<file path="config.mk">
export PLATFORM = ihp-sg13g2
export DESIGN_NAME = main_mem_arbiter
export DESIGN_NICKNAME = d
export VERILOG_FILES = /design/src/rtl/main_mem_arbiter_pkg.sv /design/src/rtl/main_mem_rr_pick.sv /design/src/rtl/main_mem_arbiter.sv
export SDC_FILE = /design/constraint.sdc
export NUM_CORES = 1
export LEC_CHECK = 0
export ABC_AREA = 1
export BUFFER_PORTS_ARGS = -buffer_cell sg13g2_buf_2
export CAP_MARGIN = 20
export CORE_ASPECT_RATIO = 1.75
export CORE_MARGIN = 30
export CORE_UTILIZATION = 38
export CTS_CLUSTER_SIZE = 7
export DETAILED_ROUTE_END_ITERATION = 10
export HOLD_SLACK_MARGIN = 0.12
export PLACE_DENSITY = 0.88
export RECOVER_POWER = 25
export SLEW_MARGIN = 20
export SYNTH_ARGS = -nofsm -noshare
export SYNTH_HDL_FRONTEND = slang
export SYNTH_SLANG_ARGS = --single-unit
</file>
<file path="constraint.sdc">
create_clock -name clk -period 3 [get_ports clk]
set_clock_uncertainty 0.1 [all_clocks]
set_input_delay 0.6 -clock clk [delete_from_list [all_inputs] [get_ports clk]]
set_output_delay 0.6 -clock clk [all_outputs]
set_load 0.02 [all_outputs]
</file>
<file path="src/rtl/main_mem_arbiter_pkg.sv">
// Shared sizing constants for the main memory arbiter and its users.
// Requester count is the agents plus codemaker and control tower.
package main_mem_arbiter_pkg;
    localparam int MAIN_MEMORY_ADDR_BITS = 6;
    localparam int NUMBER_OF_AGENTS      = 1;
endpackage

</file>
<file path="src/rtl/main_mem_rr_pick.sv">
// Combinational round-robin pick: first requester strictly after ptr, wrapping.
// Iterates farthest-to-nearest so the nearest asserted request is the last write.
module main_mem_rr_pick #(
    parameter int NUM_REQ = 3,
    parameter int IDX_W   = 2
) (
    input  logic [NUM_REQ-1:0] req,
    input  logic [IDX_W-1:0]   ptr,
    output logic [IDX_W-1:0]   winner,
    output logic               any_req
);

    always_comb begin
        winner = '0;
        for (int k = NUM_REQ; k >= 1; k--) begin
            if (req[(int'(ptr) + k) % NUM_REQ]) winner = IDX_W'((int'(ptr) + k) % NUM_REQ);
        end
    end

    assign any_req = |req;

endmodule

</file>
<file path="src/rtl/main_mem_arbiter.sv">
// Round-robin arbiter for the single-port main memory with grant hold and
// bounded-tenure preemption; one access per cycle, ack one cycle after access.
module main_mem_arbiter
    import main_mem_arbiter_pkg::*;
#(
    parameter int NUM_REQ  = NUMBER_OF_AGENTS + 2,
    parameter int ADDR_W   = MAIN_MEMORY_ADDR_BITS,
    parameter int MAX_HOLD = 4
) (
    input  logic                  clk,
    input  logic                  rst,
    input  logic [NUM_REQ-1:0]    req,
    input  logic [NUM_REQ-1:0]    req_we,
    input  logic [NUM_REQ*ADDR_W-1:0] req_addr,
    input  logic [NUM_REQ*32-1:0] req_in,
    output logic [NUM_REQ-1:0]    grant,
    output logic [NUM_REQ-1:0]    ack,
    output logic [31:0]           rd_data,
    output logic                  busy,
    output logic                  main_mem_we,
    output logic [ADDR_W-1:0]     main_mem_addr,
    output logic [31:0]           main_mem_in,
    input  logic [31:0]           main_mem_out
);

    localparam int OW = (NUM_REQ > 1) ? $clog2(NUM_REQ) : 1;
    localparam int HW = $clog2(MAX_HOLD + 1);

    localparam logic [0:0] ST_IDLE  = 1'b0;
    localparam logic [0:0] ST_OWNED = 1'b1;

    logic [0:0]         state;
    logic [OW-1:0]      owner;
    logic [OW-1:0]      ptr;
    logic [OW-1:0]      pick_ptr;
    logic [OW-1:0]      winner;
    logic               any_req;
    logic [HW-1:0]      hold_cnt;
    logic [NUM_REQ-1:0] owner_oh;
    logic               access;
    logic               contender;
    logic               hand_off;

    assign busy      = (state == ST_OWNED);
    assign owner_oh  = NUM_REQ'(1) << owner;
    assign access    = busy && req[owner];
    assign contender = |(req & ~owner_oh);
    // Preemption after MAX_HOLD accesses only when someone else is waiting;
    // >= keeps it armed once the counter has saturated with no contender.
    assign hand_off  = busy && (!req[owner] || (hold_cnt >= HW'(MAX_HOLD - 1) && contender));

    // While owned, the search starts after the current owner so a handover
    // never re-selects it; in IDLE it starts after the last owner.
    assign pick_ptr = busy ? owner : ptr;

    main_mem_rr_pick #(
        .NUM_REQ (NUM_REQ),
        .IDX_W   (OW)
    ) u_pick (
        .req     (req),
        .ptr     (pick_ptr),
        .winner  (winner),
        .any_req (any_req)
    );

    assign main_mem_we   = access && req_we[owner];
    assign main_mem_addr = access ? req_addr[owner*ADDR_W +: ADDR_W] : '0;
    assign main_mem_in   = access ? req_in[owner*32 +: 32] : '0;
    assign rd_data       = main_mem_out;

    always_ff @(posedge clk or posedge rst) begin
        if (rst) begin
            state    <= ST_IDLE;
            owner    <= '0;
            ptr      <= OW'(NUM_REQ - 1);
            hold_cnt <= '0;
            grant    <= '0;
            ack      <= '0;
        end else begin
            ack <= access ? owner_oh : '0;
            case (state)
                ST_IDLE: begin
                    if (any_req) begin
                        state    <= ST_OWNED;
                        owner    <= winner;
                        grant    <= NUM_REQ'(1) << winner;
                        hold_cnt <= '0;
                    end
                end
                ST_OWNED: begin
                    if (hand_off) begin
                        ptr      <= owner;
                        hold_cnt <= '0;
                        if (any_req) begin
                            owner <= winner;
                            grant <= NUM_REQ'(1) << winner;
                        end else begin
                            state <= ST_IDLE;
                            grant <= '0;
                        end
                    end else if (hold_cnt != HW'(MAX_HOLD)) begin
                        hold_cnt <= hold_cnt + HW'(1);
                    end
                end
                default: begin
                    state <= ST_IDLE;
                    grant <= '0;
                end
            endcase
        end
    end

endmodule
</file>
Word-level counts from Yosys, hierarchy flattened
Cells that the tools add are included.
- $add $sub $neg: 4
- $mul: 1
- shift-type cells: 4
- mux-type cells: 34
- divide/modulo/power cells: 3
- eq/ne operators: 4
- magnitude comparators: 5
- bitwise logic cells: 3
- reduce and logical (&&, ||, !) cells: 11
- operators by type and width (cell ; count):
    < comparator 32 x 4 -> 1 bit (second input constant) ; 3
    remainder unit 32 x 3 -> 32 bit (second input constant) ; 3
    indexed part select 96 x 8 -> 32 bit ; 1
    2-to-1 mux 32 bit ; 1
    2-to-1 mux 3 bit ; 7
    indexed part select 18 x 6 -> 6 bit ; 1
    2-to-1 mux 2 bit ; 6
    case mux 3 bit (2 select lines) ; 2
    binary-select mux 1 bit (select 2 bit) ; 5
    2-to-1 mux 1 bit ; 10
    adder 2 x 2 -> 3 bit (second input constant) ; 2
    2-to-1 mux 6 bit ; 1
    AND reduction 2 bit ; 3
    OR reduction 3 bit ; 2
    left shift 1 x 2 -> 3 bit (first input constant) ; 2
    logical AND 1 bit ; 4
    multiplier 2 x 2 -> 4 bit (second input constant) ; 1
    case mux 2 bit (2 select lines) ; 1
    adder 2 x 1 -> 3 bit (second input constant) ; 1
    adder 3 x 1 -> 3 bit (second input constant) ; 1
    bitwise AND 3 bit ; 1
    >= comparator 3 x 2 -> 1 bit (second input constant) ; 1
    < comparator 2 x 3 -> 1 bit (second input constant) ; 1
    != test 3 x 1 -> 1 bit (second input constant) ; 1
    8 further kinds ; 8
- output and inout port bits: 78
- bits of input ports: 154
- word-level logic and storage cells: 75
- register bits after elaboration: 14

Longest topological paths before layout
Gate-level depths: netlist (run 1).
- depth after elaboration: 13
- depth in mapped cells: 9
- mapped depth without buffers: 9

Hierarchy
Synthesis (run 1) repeated with hierarchy kept, for this count alone.
- cell total of the unflattened synthesis: 291
- area total of the unflattened synthesis: 3016.6 um2
- modules (own cells, without submodules) (module ; times used ; area each (um2) ; sequential area each (um2) ; cells each):
    main_mem_arbiter ; 1 ; 2847.9 ; 685.8 ; 272
    main_mem_rr_pick ; 1 ; 168.7 ; 0.0 ; 19

Least setup slack after synthesis (run 1)
Ideal clock, no wire load.
- path kind: input to output
- start point: input port req[1]
- end point: output port main_mem_in[24]
- stages on the path: 7
- path slack: 0.960 ns
- path buffers: 1
- arrival time: 1.340 ns
- data required time: 2.300 ns
- path through: nand3_1 nand3_1 nand2_2 nor2_2 buf_8 a22oi_1 nand2_1
- cells in the longest elaborated chain, start to end: 4
- RTL lines (what ; line ; RTL):
    from (decl) ; main_mem_arbiter.sv:12 ; input logic [NUM_REQ-1:0] req,
    binary-select mux 1 bit (select 2 bit) ; main_mem_arbiter.sv:46 ; assign access = busy && req[owner];
    2-to-1 mux 1 bit (implied by the code) ; main_mem_arbiter.sv:46 ;
    logical AND 1 bit ; main_mem_arbiter.sv:46 ;
    2-to-1 mux 32 bit ; main_mem_arbiter.sv:68 ; assign main_mem_in = access ? req_in[owner*32 +: 32] : '0;
    to (decl) ; main_mem_arbiter.sv:22 ; output logic [31:0] main_mem_in,
No other way between the ends. The select of a mux whose other input is x is not followed.

Final worst setup path (run 1)
- start point: input port req[1]
- end point: output port main_mem_addr[0]
- cells in the longest elaborated chain, start to end: 4
- RTL lines (what ; line ; RTL):
    binary-select mux 1 bit (select 2 bit) ; main_mem_arbiter.sv:46 ;
    2-to-1 mux 1 bit (implied by the code) ; main_mem_arbiter.sv:46 ;
    logical AND 1 bit ; main_mem_arbiter.sv:46 ;
    2-to-1 mux 6 bit ; main_mem_arbiter.sv:67 ; assign main_mem_addr = access ? req_addr[owner*ADDR_W +: ADDR_W] : '0;
    to (decl) ; main_mem_arbiter.sv:21 ; output logic [ADDR_W-1:0] main_mem_addr,
No other way between the ends. The select of a mux whose other input is x is not followed.

==> results of run 1 <==
-- where the power goes --
group	switching (W)	internal, W	total, W
clock network	0.0000372	0.0000369	0.0000742
registers	0.0000351	0.000348	0.000383
logic	0.000599	0.000338	0.000938
total	0.000671	0.000724	0.00140
-- metal layers --
layer	up-vias	share of wire
Metal5	-	0.010
Metal4	10	0.051
Metal3	80	0.45
Metal2	1085	0.49
Metal1	1195	-
-- logic make-up (layout without fill, tap and decap cells) --
group | after synthesis | count (layout)
compound gates | 38 | 38
xor+xnor | 1 | 1
buf+inv | 55 | 201
flops | 14 | 14
simple gates | 175 | 175
-- worst min-delay path by stage --
stage | from | endpoint | slack, ns
final | grant[1] | grant[1] | 0.19
after global routing | ptr[1] | ptr[1] | 0.21
after CTS | grant[1] | grant[1] | 0.20
after detailed placement | ptr[1] | ptr[1] | 0.18
after global placement | ptr[0] | ptr[0] | 0.18
after floorplan | ptr[0] | ptr[0] | 0.17
-- critical path: stages --
cell and delay [ns]:
buf_2 0.08, nand3_1 0.11, nand3_1 0.10, nand2_2 0.10
nor2_2 0.14, buf_1 0.18, buf_1 0.19, nand2_1 0.10
nand3_1 0.06, buf_2 0.11
-- placed cells by master (no fill, tap or decap) --
master	count
inv_1	12
nand2_1	125
dfrbpq_1	14
buf_4	3
nand2_2	1
nor2b_1	3
a22oi_1	18
nand2b_1	2
a21oi_1	15
buf_1	25
inv_2	1
nor2_1	3
xnor2_1	1
o21ai_1	5
buf_2	160
nor2_2	5
or2_1	1
nand4_1	2
nand3_1	33
-- metrics by stage --
step / total power, W / util / area (um2) / setup slack (ns)
3_5_place_dp: 0.00134 / 0.559 / 4170 / 0.523
4_1_cts: 0.00141 / 0.564 / 4210 / 0.515
5_1_grt: 0.00150 / 0.563 / 4200 / 0.389
6_report: 0.00140 / 0.563 / 4200 / 0.522
3_3_place_gp: 0.00132 / 0.559 / 4170 / 0.617
2_1_floorplan: 0.00100 / - / 2920 / 0.960
-- sequential cells by signal (all words and copies together), names as in the netlist --
register  cells
ptr           2
busy          1
owner         2
ack           3
hold_cnt      3
grant         3
-- area by class of cell --
cell class / count / area [um2]
Clock buffer: 3 / 43.5
Fill cell: 460 / 3260
Inverter: 13 / 72.6
Multi-Input combinational cell: 214 / 1760
Sequential cell: 14 / 686
Timing Repair Buffer: 185 / 1630
==> metrics.txt, run 1 <==
most used routing layer in global routing Metal2; mapped cell area 0.00292 mm2; Starting Density 0.392; Syn Area/Cell 10.3 um2; share of cells above drive strength 1 0.396; I/O pin cnt 232; largest family of logic cells by synthesized area simple AND/OR/NAND/NOR gates; worst relative slew slack 0.922; Metal3 wire len slightly below 6000 um; HP Class register to register; Hold WS 0.192 ns; port buffer count 167; Worst Path Arrival 1.78 ns; Reg2Reg Depth 8; Max VDD drop approximately 2.9 mV; top cell type's share of synthesized area 0.310; Max Transition Viols Final 0; Net Count, Synth between 400 and 500; Final setup viols 0; Tapcells 0; CTS tree built; fin cells 429; Clock transition at path regs about 0.05 ns; top post-synthesis cells by area nand2_1 31%, dfrbpq_1 23%, nand3_1 10%; Final HPWL DP about 12000 um; Die X ~130 um; Die Span Y 176 um; vias in the first global route around 2200; RePlAce Congestion around 0.64; routed wl Metal4 665 um; clock latency on the worst-skew pair about 0.18 ns; simple-gate share of the synthesized area 0.469; R2R Setup Slk about 1.6 ns; Slew @ Worst Pin roughly 0.20 ns; max-cap viol count 0; Root Driver buf_4; most frequent cell after synthesis nand2_1; worst r2r dst ack[1]; final wirelength 13200 um; synthesized flop and latch total 14; initial antenna violation count 0; row cnt 30; Overall Global Routing Usage 0.0781; xor-xnor portion of the synthesized cell area 0.00497; post-CTS sizing 0; Worst Setup EP main_mem_addr[0]; Iter 0 DRT Violations 123; TritonRoute pass-1 iters 4; startpoint type of the worst setup path input pin; CP startpoint req[1]; Net count, final 585; top cells by count, synth 125 x nand2_1, 36 x buf_1, 33 x nand3_1; Worst Setup End Kind output pin; CTS buffer count 3; diode count 0; compound-cell area share of the yosys netlist 0.129; RSZ-0062 raised after global routing no; CTS max path bufs 2; PwrDens 332 mW/mm2; worst r2r src owner[1]; Post-Place Cells 426; Fmax achieved between 0.4 and 0.5 GHz; grt Metal2 use 0.191; Setup Buffers After CTS 0; mux share of post-synthesis cell area 0; share of the yosys chip area belonging to registers 0.235; die area between 0.02 and 0.025 mm2; ys flop type dfrbpq_1; WP data required 2.30 ns; GRT Metal4 Usage 0.00731; Avg Vias per Cell 5.52; setup TNS 0 ns; Final min period 2.48 ns; outcome completed; post-synth top area cell nand2_1; # hold bufs at CTS 0; Post-route DRC 0; Metal3 Track Usage GR 0.118; Synth Warn # 1; CP Class input pin to output pin; Metal2 WL roughly 6500 um; max-fanout violation count 0; ANT nets after route 0; Mapped Cells 283; gr ovfl total 0; total vias in the final route between 2000 and 2500; DR WL/cell approximately 31 um; Leak 228 nW; Hold Crit Depth 2; Core Area ~0.0075 mm2; final hold vios 0; Yosys cell types 18; Final period util 0.826; CTS H-Tree Depth 1; Syn-to-layout area delta 43.6%; crit path max fanout 8; largest net degree at the start of global routing 9; Clock Sinks 14; first-pass GRT wire length about 18000 um
(Power assumes the default switching activity.)
==> run 2: changes to the inputs <==
ABC_AREA = 0   (was 1)
CORE_UTILIZATION = 33   (was 38)
PLACE_DENSITY = 0.78   (was 0.88)
clock period = 2.1 ns   (was 3 ns; I/O delays follow)
==> metrics.txt, run 2 <==
xor-xnor portion of the synthesized cell area 0; Mapped Cells 250; max-cap viol count 0; Setup Buffers After CTS 0; final design utilization 0.482; Clock transition at path regs 0.05 ns; crit path max fanout 8; final hold vios 0; Reg2Reg Depth 6; HP Class register to register; CTS H-Tree Depth 1; mux share of post-synthesis cell area 0.248; Leak 336 nW; Max VDD drop 3.06 mV; Avg Vias per Cell 5.83; row cnt 34; compound-cell area share of the yosys netlist 0.192; Tot Pwr around 0.0022 W; simple-gate share of the synthesized area 0.201; crit-path max cell delay around 0.38 ns; RePlAce Congestion 0.575; fin cells 397; CTS max path bufs 2; Fmax achieved 0.523 GHz; share of cells above drive strength 1 0.448; CP startpoint owner[0]; most frequent cells in the layout 173 x buf_2, 43 x mux2_1, 42 x nor2_1; top cells by count, synth 48 x buf_1, 43 x mux2_1, 42 x nor2_1; Slew @ Worst Pin 0.431 ns; Net Count, Synth 404; synthesized flop and latch total 14; Die Span Y 189 um; outcome completed; Overall Global Routing Usage 0.0664; post-CTS sizing 0; CTS buffer count 3; Post-route DRC 0; PwrDens roughly 480 mW/mm2; Filler cells about 580; FF+latch area 686 um2; top post-synthesis cells by area mux2_1 25%, dfrbpq_1 22%, a22oi_1 14%; CP Class register to output pin; Root Driver buf_4; Top cell by count, worst path buf_2; Worst Path Arrival 1.39 ns; final wirelength 13400 um; Worst Setup EP main_mem_in[8]; initial antenna violation count 0; mapped cell area 0.00315 mm2; Tapcells 0; port buffer count 167; I/O pin cnt 232; total vias in the final route 2315; most frequent cell after synthesis buf_1; worst r2r src owner[0]; Hold WS 0.211 ns; Worst Setup End Kind output pin; WP data required 1.58 ns; first-pass GRT wire length 17900 um; Starting Density 0.334; clock latency on the worst-skew pair 0.18 ns; DR WL/cell 33.7 um; Net count, final 553; Syn-to-layout area delta 44.1%; Die X 134 um; Final setup viols 0; Yosys cell types 27; gr ovfl total 0; post-synth top area cell mux2_1; slowest CP cell nor2b_1; startpoint type of the worst setup path register; Metal3 wire len 4970 um; Core Area 0.00944 mm2; ANT nets after route 0; Post-Place Cells 394; routed wl Metal4 295 um; Largest regs ack x3, grant x3, hold_cnt x3; crit-path cells nor2b_1 > buf_8 > buf_2 > a22oi_1 > nor2_1 > buf_2; vias in the first global route 2186; worst r2r dst ptr[1]; largest family of logic cells by synthesized area multiplexers; Metal2 WL 8110 um; top cell type's share of synthesized area 0.248; worst relative slew slack 0.828; commonest non-fill, non-tap cell in the layout buf_2; largest net degree at the start of global routing 9; Clock Sinks 14; Iter 0 DRT Violations 209; diode count 0; Max Transition Viols Final 0; Syn Area/Cell 12.6 um2; share of the yosys chip area belonging to registers 0.218; ys flop type dfrbpq_1; # hold bufs at CTS 0; die area 0.0253 mm2; TritonRoute pass-1 iters 6; Synth Warn # 1; Final HPWL DP 12000 um; setup TNS 0 ns; CTS tree built; Final min period 1.91 ns; max-fanout violation count 0; Multi-input gate area 0.00202 mm2; RSZ-0062 raised after global routing no; R2R Setup Slk 0.50 ns; Final period util 0.910
==> run 2: area by class of cell <==
type                    count  share of cell area
clock buffers               3             0.00958
inverters                   8             0.00958
multi-input cells         176               0.444
flip-flops and latches     14               0.151
repair buffers            196               0.386
==> run 2: stage by stage <==
step                      instance area (um2)  setup slack [ns]
after global placement                   4500             0.277
after detailed placement                 4500             0.221
after global routing                     4550            0.0806
after floorplan                          3150             0.437
final                                    4550             0.190
after CTS                                4550             0.171
==> run 2: worst min path at each step <==
| stage | startpoint | endpoint | slack [ns] | depth (start not counted) |
|---|---|---|---|---|
| 2_1_floorplan | hold_cnt[0] | hold_cnt[0] | 0.19 | 2 |
| 3_3_place_gp | grant[0] | grant[0] | 0.19 | 2 |
| 3_5_place_dp | grant[0] | grant[0] | 0.19 | 2 |
| 4_1_cts | grant[0] | grant[0] | 0.21 | 2 |
| 5_1_grt | grant[2] | grant[2] | 0.22 | 1 |
| 6_report | grant[0] | grant[0] | 0.21 | 2 |
==> run 2: kinds of logic (layout without fill, tap and decap cells) <==
kind of cell,Yosys count,count (layout)
DFF,14,14
muxes,43,43
and+or+nand+nor,77,77
buffers and inverters,60,207
AOI/OAI and AO/OA,56,56
==> run 2: layer usage <==
metal	track usage	vias up	part of all wire
Metal1	-	1170	-
Metal5	0	-	0
Metal4	0.00143	0	0.022
Metal2	0.194	1088	0.61
Metal3	0.0826	57	0.37
==> run 2: critical path, delay by kind of cell, from the launching register on <==
kind | cells | cell delay (ns)
simple gates | 2 | 0.45
buf+inv | 3 | 0.42
flops | 1 | 0.24
compound gates | 1 | 0.10
==> run 2: where the power goes <==
group | internal, W | switching [W] | total [W]
Combinational | 0.000696 | 0.000849 | 0.00155
Clock | 0.0000527 | 0.0000534 | 0.000106
Sequential | 0.000483 | 0.0000461 | 0.000530
Total | 0.00123 | 0.000949 | 0.00218
==> run 3: changes to the inputs <==
CORE_UTILIZATION = 40   (was 33)
GPL_TIMING_DRIVEN = 0   (was default)
PLACE_DENSITY = 0.89   (was 0.78)
SKIP_CTS_REPAIR_TIMING = 1   (was default)
clock period = 2.45 ns   (was 2.1 ns; I/O delays follow)
==> metrics.txt, run 3 (synthesis gave the netlist of run 2 again) <==
Clock Sinks 14; Clock transition at path regs about 0.050 ns; final wirelength approximately 17000 um; Final period util 0.916; R2R Setup Slk between 0.9 and 1 ns; most frequent cells in the layout 190 x buf_2, 80 x buf_1, 43 x mux2_1; routed wl Metal4 812 um; Leak slightly above 200 nW; CTS buffer count 3; Final setup viols 0; Slew @ Worst Pin 0.359 ns; CTS max path bufs 2; Metal3 wire len 6940 um; Die Span Y 177 um; DR WL/cell 35.4 um; final hold vios 0; Largest regs ack x3, grant x3, hold_cnt x3; die area approximately 0.023 mm2; fin cells 472; HP Class register to register; crit-path cells buf_1 > mux2_1 > mux2_1 > nand2_1 > buf_2 > buf_2 > buf_1 > nor2_1 > buf_2; gr ovfl total 0; Max VDD drop 4.66 mV; Iter 0 DRT Violations 218; Root Driver buf_4; Max Transition Viols Final 0; CTS tree built; worst relative slew slack 0.857; Crit path depth 9; Top cell by count, worst path buf_2; first-pass GRT wire length 21900 um; Worst Path Arrival 1.65 ns; outcome completed; worst r2r src owner[1]; max-cap viol count 0; ANT nets after route 0; share of cells above drive strength 1 0.413; crit path max fanout 8; Core Area 0.00782 mm2; buffer and inverter count on the worst path 5; total vias in the final route 2700; max-fanout violation count 0; setup TNS 0 ns; Final min period 2.24 ns; Tapcells 0; Post-route DRC 0; PwrDens 382 mW/mm2; worst r2r dst ptr[1]; Worst Setup EP main_mem_in[23]; Worst Setup End Kind output pin; RSZ-0062 raised after global routing no; CTS H-Tree Depth 1; I/O pin cnt 232; largest net degree at the start of global routing 9; CP delay by family, top buffers and inverters; crit-path max cell delay between 0.15 and 0.2 ns; CP startpoint req[0]; diode count 0; Die X 127 um; Final HPWL DP between 15000 and 20000 um; Net count, final 628; port buffer count 199; TritonRoute pass-1 iters 4; startpoint type of the worst setup path input pin; clock latency on the worst-skew pair 0.18 ns; slowest CP cell nand2_1; RePlAce Congestion about 0.63; Syn-to-layout area delta 62.4%; WP data required 1.86 ns; Starting Density 0.403; Fmax achieved 0.445 GHz; Reg2Reg Depth 7; Post-Place Cells 469; row cnt 31; CP Class input pin to output pin; Overall Global Routing Usage 0.0949; initial antenna violation count 0; vias in the first global route 2518; Avg Vias per Cell between 5 and 6; commonest non-fill, non-tap cell in the layout buf_2; Metal2 WL 8970 um
[run 3: cell types whose count changed in the layout (fill, tap and decap cells not counted)]
cell   change
buf_2     +17
buf_1     +58
[run 3: final cells by class]
class | count | area (um2)
plain buffers | 52 | 397
flip-flops and latches | 14 | 686
inverters | 8 | 43.5
clock buffers | 3 | 43.5
multi-input cells | 176 | 2020
repair buffers | 219 | 1930
fillers | 436 | 2700
[run 3: worst min path at each step]
stage               cells after the start          end  slack, ns        start
finish                                  2     grant[0]       0.21     grant[0]
global route                            1     grant[1]       0.22     grant[1]
CTS                                     2     grant[0]       0.21     grant[0]
detailed placement                      2     grant[0]       0.19     grant[0]
global placement                        2     grant[0]       0.19     grant[0]
floorplan                               2  hold_cnt[0]       0.19  hold_cnt[0]
[run 3: layer usage]
| metal | vias up | part of all wire | GRT usage |
|---|---|---|---|
| Metal5 | - | 0 | 0 |
| Metal4 | 0 | 0.049 | 0.00289 |
| Metal3 | 125 | 0.42 | 0.132 |
| Metal2 | 1255 | 0.54 | 0.260 |
| Metal1 | 1320 | - | - |
[run 3: where the power goes]
part	switching (W)	internal (W)
registers	0.0000349	0.000414
clock network	0.0000465	0.0000452
logic	0.000793	0.000620
[run 3: worst min-delay path: cells and delay by family (launching register included)]
kind / cells / cell delay, ns
compound gates: 1 / 0.05
flops: 1 / 0.19
simple gates: 1 / 0.05
[run 3: stage by stage]
step	setup WS [ns]	total power [W]	area (um2)	utilization	hold slack (ns)
floorplan	0.647	0.00133	3150	-	0.189
global placement	0.326	0.00178	4960	0.634	0.190
detailed placement	0.247	0.00187	5100	0.653	0.194
CTS	0.209	0.00197	5150	0.658	0.215
global route	0.0844	0.00208	5120	0.655	0.223
finish	0.205	0.00195	5120	0.655	0.211
